`src/rtl/mem_cycle_sequencer.sv`:
```
// -----------------------------------------------------------------------------
// mem_cycle_sequencer
//
// Multi-cycle control sequencer that lets an RV32I datapath share one
// variable-latency memory port for both instruction fetch and data access.
// Every instruction is stepped through FETCH -> EXEC -> (MEM) -> WB. The block
// owns the req/ack handshake, latches the fetched instruction and the loaded
// word, and issues one-cycle PC-update and register-write qualifiers.
//
// Ports:
//   CLK          system clock, rising edge
//   RST          asynchronous active-low reset
//   pc_in        current PC from the PC register
//   load_en      decoded load for instr_out
//   store_en     decoded store for instr_out (wins over load_en)
//   alu_addr     ALU result, data byte address
//   store_data   regfile RD2, store data
//   mem_ack      memory completes the current request
//   mem_rdata    memory read data, valid with mem_ack
//   mem_req      request active
//   mem_we       1 = write, 0 = read
//   mem_addr     byte address
//   mem_wdata    write data
//   instr_out    latched instruction for decode/control
//   load_data    latched load word for the MemtoReg mux
//   pc_we        one-cycle PC update enable
//   reg_we_en    one-cycle qualifier ANDed with control RegW
//   err          sticky fault flag
//   state_dbg    current state encoding
// -----------------------------------------------------------------------------
module mem_cycle_sequencer #(
   parameter int unsigned TIMEOUT_CYCLES = 255,
   parameter logic [31:0] NOP_INSTR      = 32'h00000013
) (
   input  logic        CLK,
   input  logic        RST,
   input  logic [31:0] pc_in,
   input  logic        load_en,
   input  logic        store_en,
   input  logic [31:0] alu_addr,
   input  logic [31:0] store_data,
   input  logic        mem_ack,
   input  logic [31:0] mem_rdata,
   output logic        mem_req,
   output logic        mem_we,
   output logic [31:0] mem_addr,
   output logic [31:0] mem_wdata,
   output logic [31:0] instr_out,
   output logic [31:0] load_data,
   output logic        pc_we,
   output logic        reg_we_en,
   output logic        err,
   output logic [2:0]  state_dbg
);

   localparam logic [31:0] LP_TIMEOUT = 32'(TIMEOUT_CYCLES);

   typedef enum logic [2:0] {
      S_IDLE  = 3'd0,
      S_FETCH = 3'd1,
      S_EXEC  = 3'd2,
      S_MEM   = 3'd3,
      S_WB    = 3'd4,
      S_FAULT = 3'd5
   } state_t;

   state_t      r_state;
   logic [31:0] r_mem_addr;
   logic [31:0] r_mem_wdata;
   logic        r_mem_we;
   logic [31:0] r_instr;
   logic [31:0] r_load_data;
   logic [31:0] r_tcnt;
   logic        r_pc_we;
   logic        r_reg_we_en;
   logic        r_err;

   logic        w_pc_bad;
   logic        w_addr_bad;
   logic        w_req;
   logic        w_timeout;

   assign w_pc_bad   = (pc_in[1:0] != 2'b00);
   assign w_addr_bad = (alu_addr[1:0] != 2'b00);

   // The PC register only updates on the edge that ends WB, i.e. the same edge
   // that enters FETCH, so the fetch address cannot be captured on entry. It is
   // taken straight from pc_in while in FETCH (the PC is frozen there), and a
   // misaligned PC suppresses the request before it is ever seen by memory.
   assign w_req = ((r_state == S_FETCH) && !w_pc_bad) || (r_state == S_MEM);

   // Fires on the waiting cycle that would bring the count to the limit; an
   // ack in that same cycle takes priority because it is tested first below.
   assign w_timeout = (LP_TIMEOUT != 32'd0) && w_req && !mem_ack &&
                      ((r_tcnt + 32'd1) == LP_TIMEOUT);

   always_ff @(posedge CLK or negedge RST) begin
      if (!RST) begin
         r_state     <= S_IDLE;
         r_mem_addr  <= '0;
         r_mem_wdata <= '0;
         r_mem_we    <= 1'b0;
         r_instr     <= NOP_INSTR;
         r_load_data <= '0;
         r_tcnt      <= '0;
         r_pc_we     <= 1'b0;
         r_reg_we_en <= 1'b0;
         r_err       <= 1'b0;
      end else begin
         case (r_state)
            S_IDLE: begin
               r_state <= S_FETCH;
               r_tcnt  <= '0;
            end
            S_FETCH: begin
               if (w_pc_bad) begin
                  r_state <= S_FAULT;
                  r_err   <= 1'b1;
               end else if (mem_ack) begin
                  r_instr <= mem_rdata;
                  r_state <= S_EXEC;
               end else if (w_timeout) begin
                  r_state <= S_FAULT;
                  r_err   <= 1'b1;
               end else begin
                  r_tcnt <= r_tcnt + 32'd1;
               end
            end
            S_EXEC: begin
               if (store_en || load_en) begin
                  if (w_addr_bad) begin
                     r_state <= S_FAULT;
                     r_err   <= 1'b1;
                  end else begin
                     r_state     <= S_MEM;
                     r_mem_addr  <= alu_addr;
                     r_mem_wdata <= store_data;
                     r_mem_we    <= store_en;   // store wins over load
                     r_tcnt      <= '0;
                  end
               end else begin
                  r_state     <= S_WB;
                  r_pc_we     <= 1'b1;
                  r_reg_we_en <= 1'b1;
               end
            end
            S_MEM: begin
               if (mem_ack) begin
                  if (!r_mem_we) begin
                     r_load_data <= mem_rdata;
                  end
                  r_mem_we    <= 1'b0;
                  r_state     <= S_WB;
                  r_pc_we     <= 1'b1;
                  r_reg_we_en <= 1'b1;
               end else if (w_timeout) begin
                  r_mem_we <= 1'b0;
                  r_state  <= S_FAULT;
                  r_err    <= 1'b1;
               end else begin
                  r_tcnt <= r_tcnt + 32'd1;
               end
            end
            S_WB: begin
               r_pc_we     <= 1'b0;
               r_reg_we_en <= 1'b0;
               r_state     <= S_FETCH;
               r_tcnt      <= '0;
            end
            S_FAULT: begin
               r_err <= 1'b1;
            end
            default: begin
               r_state     <= S_FAULT;
               r_err       <= 1'b1;
               r_pc_we     <= 1'b0;
               r_reg_we_en <= 1'b0;
               r_mem_we    <= 1'b0;
            end
         endcase
      end
   end

   assign mem_req   = w_req;
   assign mem_we    = r_mem_we;
   assign mem_addr  = (r_state == S_FETCH) ? pc_in : r_mem_addr;
   assign mem_wdata = r_mem_wdata;
   assign instr_out = r_instr;
   assign load_data = r_load_data;
   assign pc_we     = r_pc_we;
   assign reg_we_en = r_reg_we_en;
   assign err       = r_err;
   assign state_dbg = r_state;

endmodule

```
`config.mk`:
```
export PLATFORM = ihp-sg13g2
export DESIGN_NAME = mem_cycle_sequencer
export DESIGN_NICKNAME = d
export VERILOG_FILES = /design/src/rtl/mem_cycle_sequencer.sv
export SDC_FILE = /design/constraint.sdc
export NUM_CORES = 1
export LEC_CHECK = 0
export BUFFER_PORTS_ARGS = -buffer_cell sg13g2_buf_1
export CAP_MARGIN = 20
export CORE_ASPECT_RATIO = 1.75
export CORE_MARGIN = 20
export CORE_UTILIZATION = 56
export CTS_CLUSTER_DIAMETER = 100
export CTS_CLUSTER_SIZE = 4
export DETAILED_ROUTE_END_ITERATION = 10
export PLACE_DENSITY = 0.95
export SLEW_MARGIN = 20
export SYNTH_ARGS = -nofsm -noshare
export SYNTH_HDL_FRONTEND = slang
export SYNTH_SLANG_ARGS = --single-unit
```
`constraint.sdc`:
```
create_clock -name CLK -period 2.95 [get_ports CLK]
set_input_delay 0.885 -clock CLK [delete_from_list [all_inputs] [get_ports CLK]]
set_output_delay 0.885 -clock CLK [all_outputs]
set_load 0.01 [all_outputs]
```
== Yosys cells after proc, flatten, opt, wreduce, memory -nomap -nowiden ==
Cells that the tools add are included.

* Register bits after elaboration: 166
* Input port bits: 133

* Add/subtract/negate cells: 1
* Equal/unequal tests: 13
* Multiplexer cells: 28
* Bitwise gates (word level): 6
* Reductions and logical operators: 21

{| class="wikitable"
|+ Operators with widths
! cell !! count
|-
| two-way mux 32 bit || 6
|-
| one-hot mux 32 bit (4 select lines) || 1
|-
| adder 32 x 1 -> 32 bit, second input constant || 1
|-
| equality test 32 x 8 -> 1 bit, second input constant || 1
|-
| two-way mux 3 bit || 6
|-
| one-hot mux 3 bit (5 select lines) || 1
|-
| AND reduction 3 bit || 5
|-
| != test 2 bit, second input constant || 6
|-
| two-way mux 1 bit || 11
|-
| AND reduction 4 bit || 2
|-
| equality test 3 x 2 -> 1 bit, second input constant || 2
|-
| equality test 3 bit, second input constant || 2
|-
| inverter 1 bit || 6
|-
| one-hot mux 1 bit (3 select lines) || 2
|-
| one-hot mux 1 bit (4 select lines) || 1
|-
| nonzero test 2 bit || 2
|-
| nonzero test 4 bit || 1
|-
| OR reduction 4 bit || 1
|-
| equality test 3 x 1 -> 1 bit, second input constant || 1
|-
| logical AND 1 bit || 3
|-
| zero test 3 bit || 1
|-
| != test 3 bit, second input constant || 1
|-
| OR reduction 3 bit || 1
|-
| zero test 1 bit || 2
|-
| 2 further kinds || 3
|}

== Logic depth before layout (Yosys ltp) ==
Gate-level depths: netlist of run 1.

* Depth after elaboration: 10
* Depth in mapped cells: 10

== Worst setup path before layout of run 1 ==
No wires, ideal clock.

* Path kind: input to output
* Start point: input port pc_in[1]
* End point: output port mem_req
* Arrival: 1.251 ns
* Data required time: 2.065 ns
* Slack: 0.814 ns
* Stages on the path: 4
* Buffers on the path: 1
* Path through: nor2_1 -> o21ai_1 -> inv_1 -> buf_2

* Longest elaborated chain between the ends: 4

{| class="wikitable"
|+ RTL lines
! item !! line !! text
|-
| start: declaration || 37 || <nowiki>input logic [31:0] pc_in,</nowiki>
|-
| nonzero test 2 bit || 83 || <nowiki>assign w_pc_bad = (pc_in[1:0] != 2'b00);</nowiki>
|-
| zero test 1 bit || 90 || <nowiki>assign w_req = ((r_state == S_FETCH) && !w_pc_bad) || (r_state == S_MEM);</nowiki>
|-
| logical AND 1 bit || 90 ||
|-
| logical OR 1 bit || 90 ||
|-
| end: declaration || 44 || <nowiki>output logic mem_req,</nowiki>
|}

Every way passes these cells.

== Worst setup path in the final report of run 1 ==
* Start point: register r_state[2], in the netlist state_dbg[2]
* End point: output port mem_addr[10]

* Longest elaborated chain between the ends: 2

{| class="wikitable"
|+ RTL lines
! item !! line !! text
|-
| start: declaration || 67 || <nowiki>state_t r_state;</nowiki>
|-
| start signal: assignment || 99 || <nowiki>r_state <= S_IDLE;</nowiki>
|-
| start signal: assignment || 112 || <nowiki>r_state <= S_FETCH;</nowiki>
|-
| start signal: assignment || 117 || <nowiki>r_state <= S_FAULT;</nowiki>
|-
| equality test 3 x 1 -> 1 bit || 186 || <nowiki>assign mem_addr = (r_state == S_FETCH) ? pc_in : r_mem_addr;</nowiki>
|-
| two-way mux 32 bit || 186 ||
|-
| end: declaration || 46 || <nowiki>output logic [31:0] mem_addr,</nowiki>
|}

Every way passes these cells.

==> results by stage, run 1 <==
Routing:
- The first routing iteration left 520 violations.
- The routed design uses 14200 um of Metal3 wire.
- The highest routing layer actually used is Metal5.
- The total length of routed wires is 35800 um.
- The via count is 6631.
- The routed length per placed instance is 35.9 um.
- The count of nets left with antenna violations once routing finished came out at 0.
- Using the TritonRoute via totals, the vias-per-cell ratio works out to 6.64.
- The Metal4 routed wirelength is 1830 um.
- For this run, design rule violations remaining after detail routing come to 0.
- In the final routing, the length of wire on Metal2 measures 19700 um.
- The first detailed-routing pass ran for 4 iterations.

Setup path:
- The dominant delay contributor by cell family on the critical path is simple AND/OR/NAND/NOR gates.
- The source of the worst register-to-register timing path is state_dbg[2]$_DFFE_PN0N_.
- The largest single stage delay on the critical path is 350 ps.
- STA puts the critical path data required time at 2070 ps.
- The number of buffers and inverters on the critical path is 2.
- The setup slack of the most critical reg-to-reg path is 1000 ps.
- In this run the worst path has a maximum fanout of 7.
- On the critical path, the stage with the largest delay is an instance of nor2_1.
- The kind of launch point of the worst setup path is a flop.
- For the worst setup path, the data arrival time is 1640 ps.
- The critical path is of the flop to output pin type.
- The reg-to-reg endpoint is instr_out[30]$_DFFE_PN0P_.
- The worst setup path is captured at an output pin.
- The cell with the most instances on the worst path is buf_1.
- The number of cell instances on the worst register-to-register path is 7.
- Walking the worst path, the cells encountered are nand2b_1, nor2_1, buf_1, mux2_1, buf_1.

Floorplanning:
- The inserted tap cell count is 0.
- 269 I/O pins were placed.
- The number of standard-cell rows in the floorplan is 54.
- The die covers 0.0401 mm2.
- The region available for standard cell placement spans 0.0245 mm2.
- In this run the horizontal extent of the chip is 160 um.
- Measured along the y axis, the die boundary spans 250 um.
- The initial core utilization is 0.578.

Global route:
- The total grt overflow is 0.
- The largest net degree at the start of global routing is 17.
- The all-layer global routing usage is 0.119.
- The via count of the first global-routing pass came to 6472.
- The first-pass GRT wire length is 52600 um.
- The number of antenna violations at the first check in global routing is 0.

Yosys:
- The number of nets in the synthesized netlist is 787.
- The number of warnings reported in the yosys synthesis log is 1.
- The share of the yosys chip area belonging to registers is 0.575.
- The most used flip-flop cell after synthesis is dfrbpq_1.
- The synthesized netlist contains 33 unique library cells.
- In this run, synthesis produced a sequential element count of 166.
- The cell count after synthesis is 654.
- The average cell area after synthesis is 21.6 um2.
- After synthesis the cells add up to 0.0142 mm2.

Clock tree:
- After clock tree synthesis, the flow added hold-fix buffers numbering 0.
- The number of clock buffers inserted by TritonCTS is 49.
- TritonCTS built the clock tree.
- The number of buffers on the longest clock path is 3.
- The cell chosen for the clock root is buf_8.
- The count of cells resized by post-cts repair is 0.
- CTS built an H-tree with a depth of 5.
- At the later pin of the worst-skew pair, clock insertion delay measures 370 ps.
- The number of setup buffers added after CTS is 0.
- The TritonCTS sink count is 166.
- Clock-pin slew was measured on the worst setup and hold paths at 30 ps.

STA:
- The worst pin sits at a relative slew slack of 0.827.
- Counting I/O delays and the setup requirement, the final critical path takes 2530 ps.
- The number of hold violations in the final report came to 0.
- The post-route clock period utilization is 0.856.
- The number of max-fanout violations in the final report is 1.
- The worst hold-check slack is 297 ps.
- Summed over all failing endpoints, the final setup total negative slack is 0 ps.
- The maximum clock skew at final layout is 10.6 ps.
- The count of final max-slew check failures came to 0.
- For this run, the top clock speed supported by timing is 396 MHz.
- Setup repair after global routing left no endpoint under its margin.
- The transition time of the tightest slew-check pin is 434 ps.
- In the post-route analysis, the smallest setup slack over all paths is 424 ps.
- The number of setup violations in the final report is 0.

Power and ir drop:
- The standby leakage power is 0.566 uW.
- The power density over the cells is 318 mW/mm2.
- The worst-case IR drop observed on VDD is 4860 uV.
- The total design power is 5600 uW.

Layout:
- The relative area change from synthesis to final layout is 24.6%.
- The library cell used most frequently in the layout, excluding fill and tap cells, is buf_1.
- The net count of the finished layout is 1128.
- Once layout is complete, the utilization of the core stands at 0.720.
- In the final layout, the share of cells above drive strength 1 is 0.0621.
- In the layout the commonest cells are buf_1, dfrbpq_1, mux2_1, o21ai_1.
- The count of antenna diodes in the layout is 0.
- The number of fill cells is 1001.

Status:
- The final reports fail on max-fanout violations.
- The flow ran to the end, but the final reports show violations.

Worst hold path:
- The class of the most critical hold timing path is flop to flop.
- The count of cells along the worst hold path is 1.
- The endpoint of the worst hold-timing path is r_mem_addr[0]$_DFFE_PN0P_.
- The startpoint identified for the worst hold timing path is r_mem_addr[0]$_DFFE_PN0P_.

Place:
- Before CTS, the worst setup slack after placement is 514 ps.
- The half-perimeter wire length after detailed placement is 27200 um.
- The congestion estimate from routability-driven global placement came to 0.613.
- The count of buffers from port buffering is 268.

Run:
- Across the run, the number of max-cap violations was 0.
[power by group]
group,switching [uW],internal (uW)
logic,86.4,55.6
registers,13.9,3070
clock network,762,1610
total,862,4740
[layer usage]
metal   global-route usage  vias up
Metal5            0.000788        -
Metal4             0.00547        4
Metal3               0.160      285
Metal2               0.330     3182
Metal1                   -     3160
[cell families after synthesis]
group	Yosys count	synth area share
and+or+nand+nor	170	0.114
DFF	166	0.575
muxes	158	0.203
AOI/OAI and AO/OA	90	0.0620
buffers and inverters	69	0.0454
xor gates and xnor gates	1	0.00103
[flip-flops by register name, indices dropped and copies added, names as in the netlist]
register and flops:
reg_we_en 1, mem_we 1, mem_wdata 32, err 1
load_data 32, r_tcnt 32, r_mem_addr 32, instr_out 32
state_dbg 3
[worst register-to-register path, stage by stage (launching register included)]
cell and delay, ps:
dfrbpq_1 180, nand2b_1 130, nor2_1 350, buf_1 220
nand3_1 300, buf_1 240, buf_1 220, mux2_1 200
[synth_stat cells, types with 11 or more instances]
| library cell | n | area, um2 |
|---|---|---|
| nand2_1 | 33 | 240 |
| inv_1 | 16 | 87.1 |
| buf_1 | 27 | 196 |
| nor2_1 | 31 | 225 |
| nand4_1 | 20 | 218 |
| nor3_1 | 12 | 109 |
| a21oi_1 | 20 | 181 |
| nor4_1 | 11 | 120 |
| nand3_1 | 13 | 118 |
| a21o_1 | 14 | 178 |
| buf_2 | 15 | 136 |
| dfrbpq_1 | 166 | 8130 |
| o21ai_1 | 52 | 472 |
| mux2_1 | 158 | 2870 |
[stage by stage]
step / instance area (um2) / std cells
2_1_floorplan: 14200 / 654
3_3_place_gp: 16100 / 944
3_5_place_dp: 16100 / 944
4_1_cts: 17600 / 999
5_1_grt: 17600 / 999
6_report: 17600 / 999
[layout make-up]
class                   count  area [um2]  area share
flip-flops and latches    166        8130       0.461
multi-input cells         419        5380       0.305
repair buffers            343        2500       0.142
clock buffers              49        1500      0.0853
clock inverters             6        32.7     0.00185
inverters                  16        87.1     0.00494
[how the worst max path moves through the flow]
stage,slack [ps],from,cells past startpoint,to
after floorplan,810,pc_in[1],4,mem_req
after CTS,390,state_dbg[2]$_DFFE_PN0N_,5,mem_addr[10]
after global placement,520,pc_in[1],5,mem_req
after detailed placement,510,pc_in[0],5,mem_req
final,420,state_dbg[2]$_DFFE_PN0N_,5,mem_addr[10]
after global routing,330,state_dbg[2]$_DFFE_PN0N_,5,mem_addr[1]
Note: power is estimated with default switching activity, not from simulation.
==> inputs of run 2 (changes only) <==
- GPL_TIMING_DRIVEN: not set -> 0
==> results by stage, run 2 (same netlist as run 1, synthesis figures left out) <==
Routing:
- The via count is 6812.
- For this run, design rule violations remaining after detail routing come to 0.
- The routed length per placed instance is 35.6 um.
- Summed over all layers, the routed wires come to 37000 um.
- The first-pass iteration count of the detailed router is 5.
- Using the TritonRoute via totals, the vias-per-cell ratio works out to 6.57.
- The number of nets with antenna violations after detailed routing is 0.
- The number of violations reported at the end of detailed-routing iteration 0 is 464.

STA:
- The count of final max-slew check failures came to 0.
- Setup repair after global routing left no endpoint under its margin.
- Dividing the final minimum period by the clock period gives 0.958.
- The worst hold-check slack is 274 ps.
- The relative slew slack is 0.874.
- The clock arrives with 13.7 ps of skew.
- The number of max-fanout violations in the final report is 1.
- The number of hold violations in the final report is 0.
- The number of setup violations in the final report is 0.
- Subtracting the final worst setup slack from the clock period gives 2830 ps.
- At the pin with the least slew margin, the transition time is 317 ps.
- The maximum clock rate is 354 MHz.
- The total negative setup slack is 0 ps.

Setup path:
- The critical path starts at state_dbg[2]$_DFFE_PN0N_.
- Data on the critical path is required at its endpoint by 2070 ps.
- The arrival time of data at the critical path endpoint is 1940 ps.
- The worst register-to-register path has a depth of 13.
- In this run the worst path has a maximum fanout of 8.
- The setup slack of the most critical reg-to-reg path is 800 ps.
- The source of the worst register-to-register timing path is state_dbg[2]$_DFFE_PN0N_.
- STA classifies the critical path endpoint as an output pin.
- The reg-to-reg endpoint is instr_out[23]$_DFFE_PN0P_.
- STA classifies the critical path startpoint as a flop.
- The classification of the worst setup path is flop to output pin.

Layout:
- The relative area change from synthesis to final layout is 27.9%.
- The commonest non-fill, non-tap cell in the layout is buf_1.
- The final layout contains 1166 nets.
- The top cell types in the final layout, fill and taps aside, are buf_1, dfrbpq_1, mux2_1, o21ai_1, buf_8.
- The fraction of final layout cells sized beyond drive strength 1 is 0.0868.
- The final design instance area without fill is 0.0181 mm2.
- The count of antenna diodes in the layout is 0.

Clock tree:
- The longest clock path from root to sink contains 3 buffers.
- The clock insertion delay at the later pin of the skew report is 370 ps.
- The CTS tree is done.
- CTS saw 166 sinks.
- The cell chosen for the clock root is buf_8.
- The H-tree was split into 5 levels.
- After clock tree synthesis, the flow added hold-fix buffers numbering 0.
- After clock tree synthesis, the clock-pin slew on the worst setup and hold paths is 30 ps.
- Post-CTS timing repair inserted 0 buffers for setup.
- The number of clock buffers added by TritonCTS is 49.

Power and ir drop:
- The design draws 5580 uW.
- The worst-case vdd ir drop is 5270 uV.
- The switching part of the total power is 0.150.
- In this run the power spent charging and discharging nets is 840 uW.
- Of the total power, the clock network draws 0.422.
- The standby leakage power is 0.547 uW.
- Internal power comes to 4740 uW.
- For this design the ratio of total power to cell area is 308 mW/mm2.
- The part of the power in combinational logic is 0.026.
- The share of total power dissipated in sequential elements is 0.552.

Floorplanning:
- From left edge to right edge, the die measures 160 um.
- The top-level I/O count is 269.
- The initial utilization of the core area, before any placement, comes to 0.578.
- The die covers 0.0401 mm2.
- The standard cell core area is 0.0245 mm2.
- The floorplan die height is 250 um.
- Row generation in the floorplan step produced 54 rows.
- The inserted tap cell count is 0.

Global route:
- The number of antenna violations at the first check in global routing is 0.
- For this run, the total global-route usage over all layers was measured as 0.122.
- After global routing the overflow that remains totals 0.
- The via count of the first global-routing pass is 6570.
- The largest net degree at the start of global routing is 17.
- The first-pass GRT wire length is 54100 um.

Worst hold path:
- Along the worst hold path, the cell count comes to 1.
- The path with the worst hold slack has its endpoint at r_mem_addr[0]$_DFFE_PN0P_.
- The launch point of the worst hold path is r_mem_addr[0]$_DFFE_PN0P_.
- The min-delay analysis places its worst path in the category flop to flop.

Place:
- The count of buffers from port buffering is 267.
- Detailed placement finished with a half-perimeter wire length of 28400 um.
- The post-placement cell area is 0.0165 mm2.
- Routability-driven placement finished with a final weighted congestion of 0.597.

Status:
- The flow ran to the end, but the final reports show violations.
- The checks that failed: max-fanout violations.

Run:
- The max capacitance violation total is 0.
run 2: through the flow:
| step | instances | util | worst slack (ps) |
|---|---|---|---|
| floorplan | 654 | - | 814 |
| global placement | 921 | 0.657 | -1890 |
| detailed placement | 982 | 0.675 | 244 |
| CTS | 1037 | 0.739 | 31.4 |
| global route | 1037 | 0.739 | 14.0 |
| finish | 1037 | 0.739 | 125 |
run 2: cell type report:
type                    instances  area (um2)
clock buffers                  49        1500
fillers                       961        6400
repair buffers                328        2400
plain buffers                  53         564
clock inverters                 6        32.7
flip-flops and latches        166        8130
multi-input cells             419        5380
inverters                      16        87.1
run 2: worst max-delay path by stage:
stage / endpoint / cells past startpoint / slack, ps
finish: mem_addr[10] / 11 / 120
global route: mem_addr[10] / 11 / 10
floorplan: mem_req / 4 / 810
detailed placement: mem_addr[24] / 11 / 240
CTS: mem_addr[10] / 11 / 30
global placement: mem_wdata[27]$_DFFE_PN0P_ / 1 / -1890
run 2: critical path: stages, from the launching register on:
cell and delay [ps]:
dfrbpq_1 170, buf_2 80, buf_1 140, nand2b_1 130, buf_2 110, buf_2 140, nor2_1 80, buf_4 140
buf_2 130, buf_4 150, mux2_1 190, buf_1 110
run 2: repair_timing:
| action | in CTS | in global routing |
|---|---|---|
| hold endpoints to repair | 0 | 0 |
| gates resized for setup | 7 | 3 |
| endpoints found under the setup margin | 24 | 24 |
run 2: routing by layer:
layer	part of all wire	wire [um]	track usage
Metal2	0.53	19500	0.334
Metal5	0.000081	3	0
Metal3	0.41	15100	0.169
Metal4	0.064	2360	0.00820
run 2: power groups by stage:
stage	Sequential, uW	Combinational (uW)	Clock (uW)
finish	3080	145	2350
global route	3080	158	2460
CTS	3080	144	2360
detailed placement	3110	140	0
global placement	3140	123	0
floorplan	3110	34.8	0
==> inputs of run 3 (changes only) <==
- CELL_PAD_IN_SITES_DETAIL_PLACEMENT: not set -> 0
- CELL_PAD_IN_SITES_GLOBAL_PLACEMENT: not set -> 1
- CORE_UTILIZATION: 56 -> 45
==> results by stage, run 3 (same netlist as run 1, synthesis figures left out) <==
Status:
- The flow ran to the end, but the final reports show violations.
- The checks that failed: max-fanout violations.

Floorplanning:
- Measured along the x axis, the die boundary spans 174 um.
- The die area is 0.0478 mm2.
- The top-level I/O count is 269.
- The floorplan die height is 275 um.
- For this floorplan the total number of well-tap instances is 0.
- The floorplan has 61 rows.
- The standard cell core area is 0.0308 mm2.
- The initial core utilization is 0.460.

Power and ir drop:
- Power spread over the standard cell area amounts to 309 mW/mm2.
- The standby leakage power is 0.924 uW.
- The worst-case vdd ir drop is 5960 uV.

Global route:
- The number of antenna violations at the first check in global routing is 0.
- Summed over all layers, the global routing overflow is 0.
- The all-layer global routing usage is 0.101.
- The first global-routing pass estimated 52800 um of wire.
- The largest net degree at the start of global routing is 17.
- The via count of the first global-routing pass is 6574.

STA:
- The number of hold violations in the final report is 0.
- The worst pin sits at a relative slew slack of 0.856.
- Setup repair after global routing left no endpoint under its margin.
- The maximum clock skew at final layout is 6.17 ps.
- The worst path in the final design needs a cycle of 2790 ps, including I/O delays and setup.
- The number of setup violations in the final report is 0.
- The number of max-fanout violations in the final report is 1.
- Across all setup checks in the final design, the least slack found is 164 ps.
- At the pin with the least slew margin, the transition time is 361 ps.
- The maximum clock rate is 359 MHz.
- The post-route clock period utilization is 0.944.
- The count of final max-slew check failures was 0.

Layout:
- In the final layout, the share of cells above drive strength 1 is 0.0849.
- The relative area change from synthesis to final layout is 27.8%.
- Leaving out fill and tap cells, the most frequent cell in the layout is buf_1.
- In the layout the commonest cells are buf_1, dfrbpq_1, mux2_1, o21ai_1, buf_8.
- The final net count is 1165.
- The count of antenna diodes in the layout is 0.
- The final standard cell count with taps included and fillers excluded is 1036.

Setup path:
- The kind of launch point of the worst setup path is a flop.
- STA puts the critical path data arrival time at 1900 ps.
- The maximum fanout count along the critical path is 8.
- The classification of the worst setup path is flop to output pin.
- The nature of the critical path endpoint is an output pin.
- The worst path required time is 2070 ps.

Run:
- Max-cap violations in this run came to 0.

Place:
- The pre-CTS setup slack is 314 ps.
- The half-perimeter wire length after detailed placement is 28600 um.
- The count of buffers from port buffering is 267.
- The weighted congestion at the end of routability-driven global placement is 0.628.
- After detailed placement, the design holds a cell count of 981.

Routing:
- Dividing the detail-routed wire length by the instance count gives 34.9 um.
- Once detail routing completed, the nets flagged for antenna violations numbered 0.
- The number of violations reported at the end of detailed-routing iteration 0 is 475.
- The detailed router placed 6573 vias in this run.
- The residual DRC count is 0.
- Before antenna repair, the detailed router went through 4 iterations.
- Using the TritonRoute via totals, the vias-per-cell ratio works out to 6.34.
- The total length of routed wires is 36200 um.

Clock tree:
- The TritonCTS sink count is 166.
- The CTS tree is done.
- The cell chosen for the clock root is buf_8.
- The clock passes through at most 3 buffers.
- The number of clock buffers added by TritonCTS is 49.
- At the later pin of the worst-skew pair, clock insertion delay measures 370 ps.
- The clock edge transition at the registers on the reported setup and hold paths is 30 ps.
- The H-tree depth is 5.

Worst hold path:
- The class of the most critical hold timing path is flop to flop.
## run 3: changes by cell type in the layout (fill, tap and decap cells not counted), sizes merged
cell,previous run,this run
buf,430,429
## run 3: power by group
group          total [uW]  switching, uW  internal (uW)
clock network        2360            745           1610
registers            3080           11.3           3070
logic                 142           83.3           58.6
total                5580            840           4740
## run 3: per-stage QoR
| step | total power, uW | TNS (ps) | area (um2) | hold WS (ps) | utilization |
|---|---|---|---|---|---|
| after floorplan | 3140 | 0 | 14200 | 254 | - |
| after CTS | 5600 | 0 | 18100 | 276 | 0.587 |
| after global placement | 3260 | -330770 | 16100 | 267 | 0.523 |
| after global routing | 5720 | 0 | 18100 | 286 | 0.588 |
| final | 5580 | 0 | 18100 | 276 | 0.588 |
| after detailed placement | 3250 | 0 | 16500 | 268 | 0.537 |
## run 3: layer usage
layer   vias to the layer above  GRT usage  wire (um)
Metal1                     3235          -          -
Metal2                     3116      0.278      19700
Metal3                      222      0.135      14400
Metal4                        0    0.00695       2120
Metal5                        -          0          0
## run 3: worst paths after layout
path	start	endpoint	slack (ps)	cells past startpoint
setup / recovery	state_dbg[2]$_DFFE_PN0N_	mem_addr[9]	160	11
hold / removal	r_mem_addr[1]$_DFFE_PN0P_	r_mem_addr[1]$_DFFE_PN0P_	280	1
setup reg to reg	state_dbg[2]$_DFFE_PN0N_	instr_out[29]$_DFFE_PN0P_	820	13
hold reg to reg	r_mem_addr[1]$_DFFE_PN0P_	r_mem_addr[1]$_DFFE_PN0P_	280	1
max in group asynchronous	RST	instr_out[2]$_DFFE_PN0P_	1190	5
min in group asynchronous	RST	r_mem_addr[19]$_DFFE_PN0P_	1120	3
## run 3: final cells by class
cell class / instances / area, um2
Multi-Input combinational cell: 419 / 5380
Clock buffer: 49 / 1500
Timing Repair Buffer: 327 / 2390
Fill cell: 1545 / 12700
Clock inverter: 6 / 32.7
Buffer: 53 / 561
Sequential cell: 166 / 8130
Inverter: 16 / 87.1
## run 3: worst max-delay path, stage by stage (launching register included)
cell,delay (ps)
dfrbpq_1,170
buf_2,70
buf_1,130
nand2b_1,130
buf_2,100
buf_2,130
nor2_1,70
buf_4,140
buf_1,120
buf_2,170
mux2_1,190
buf_1,100
## run 3: repair_timing
item	4_1_cts	5_1_grt
resized for setup	4	4
hold buffers	0	0
endpoints found under the hold margin	0	0
endpoints found under the setup margin	24	24
setup buffers	0	0
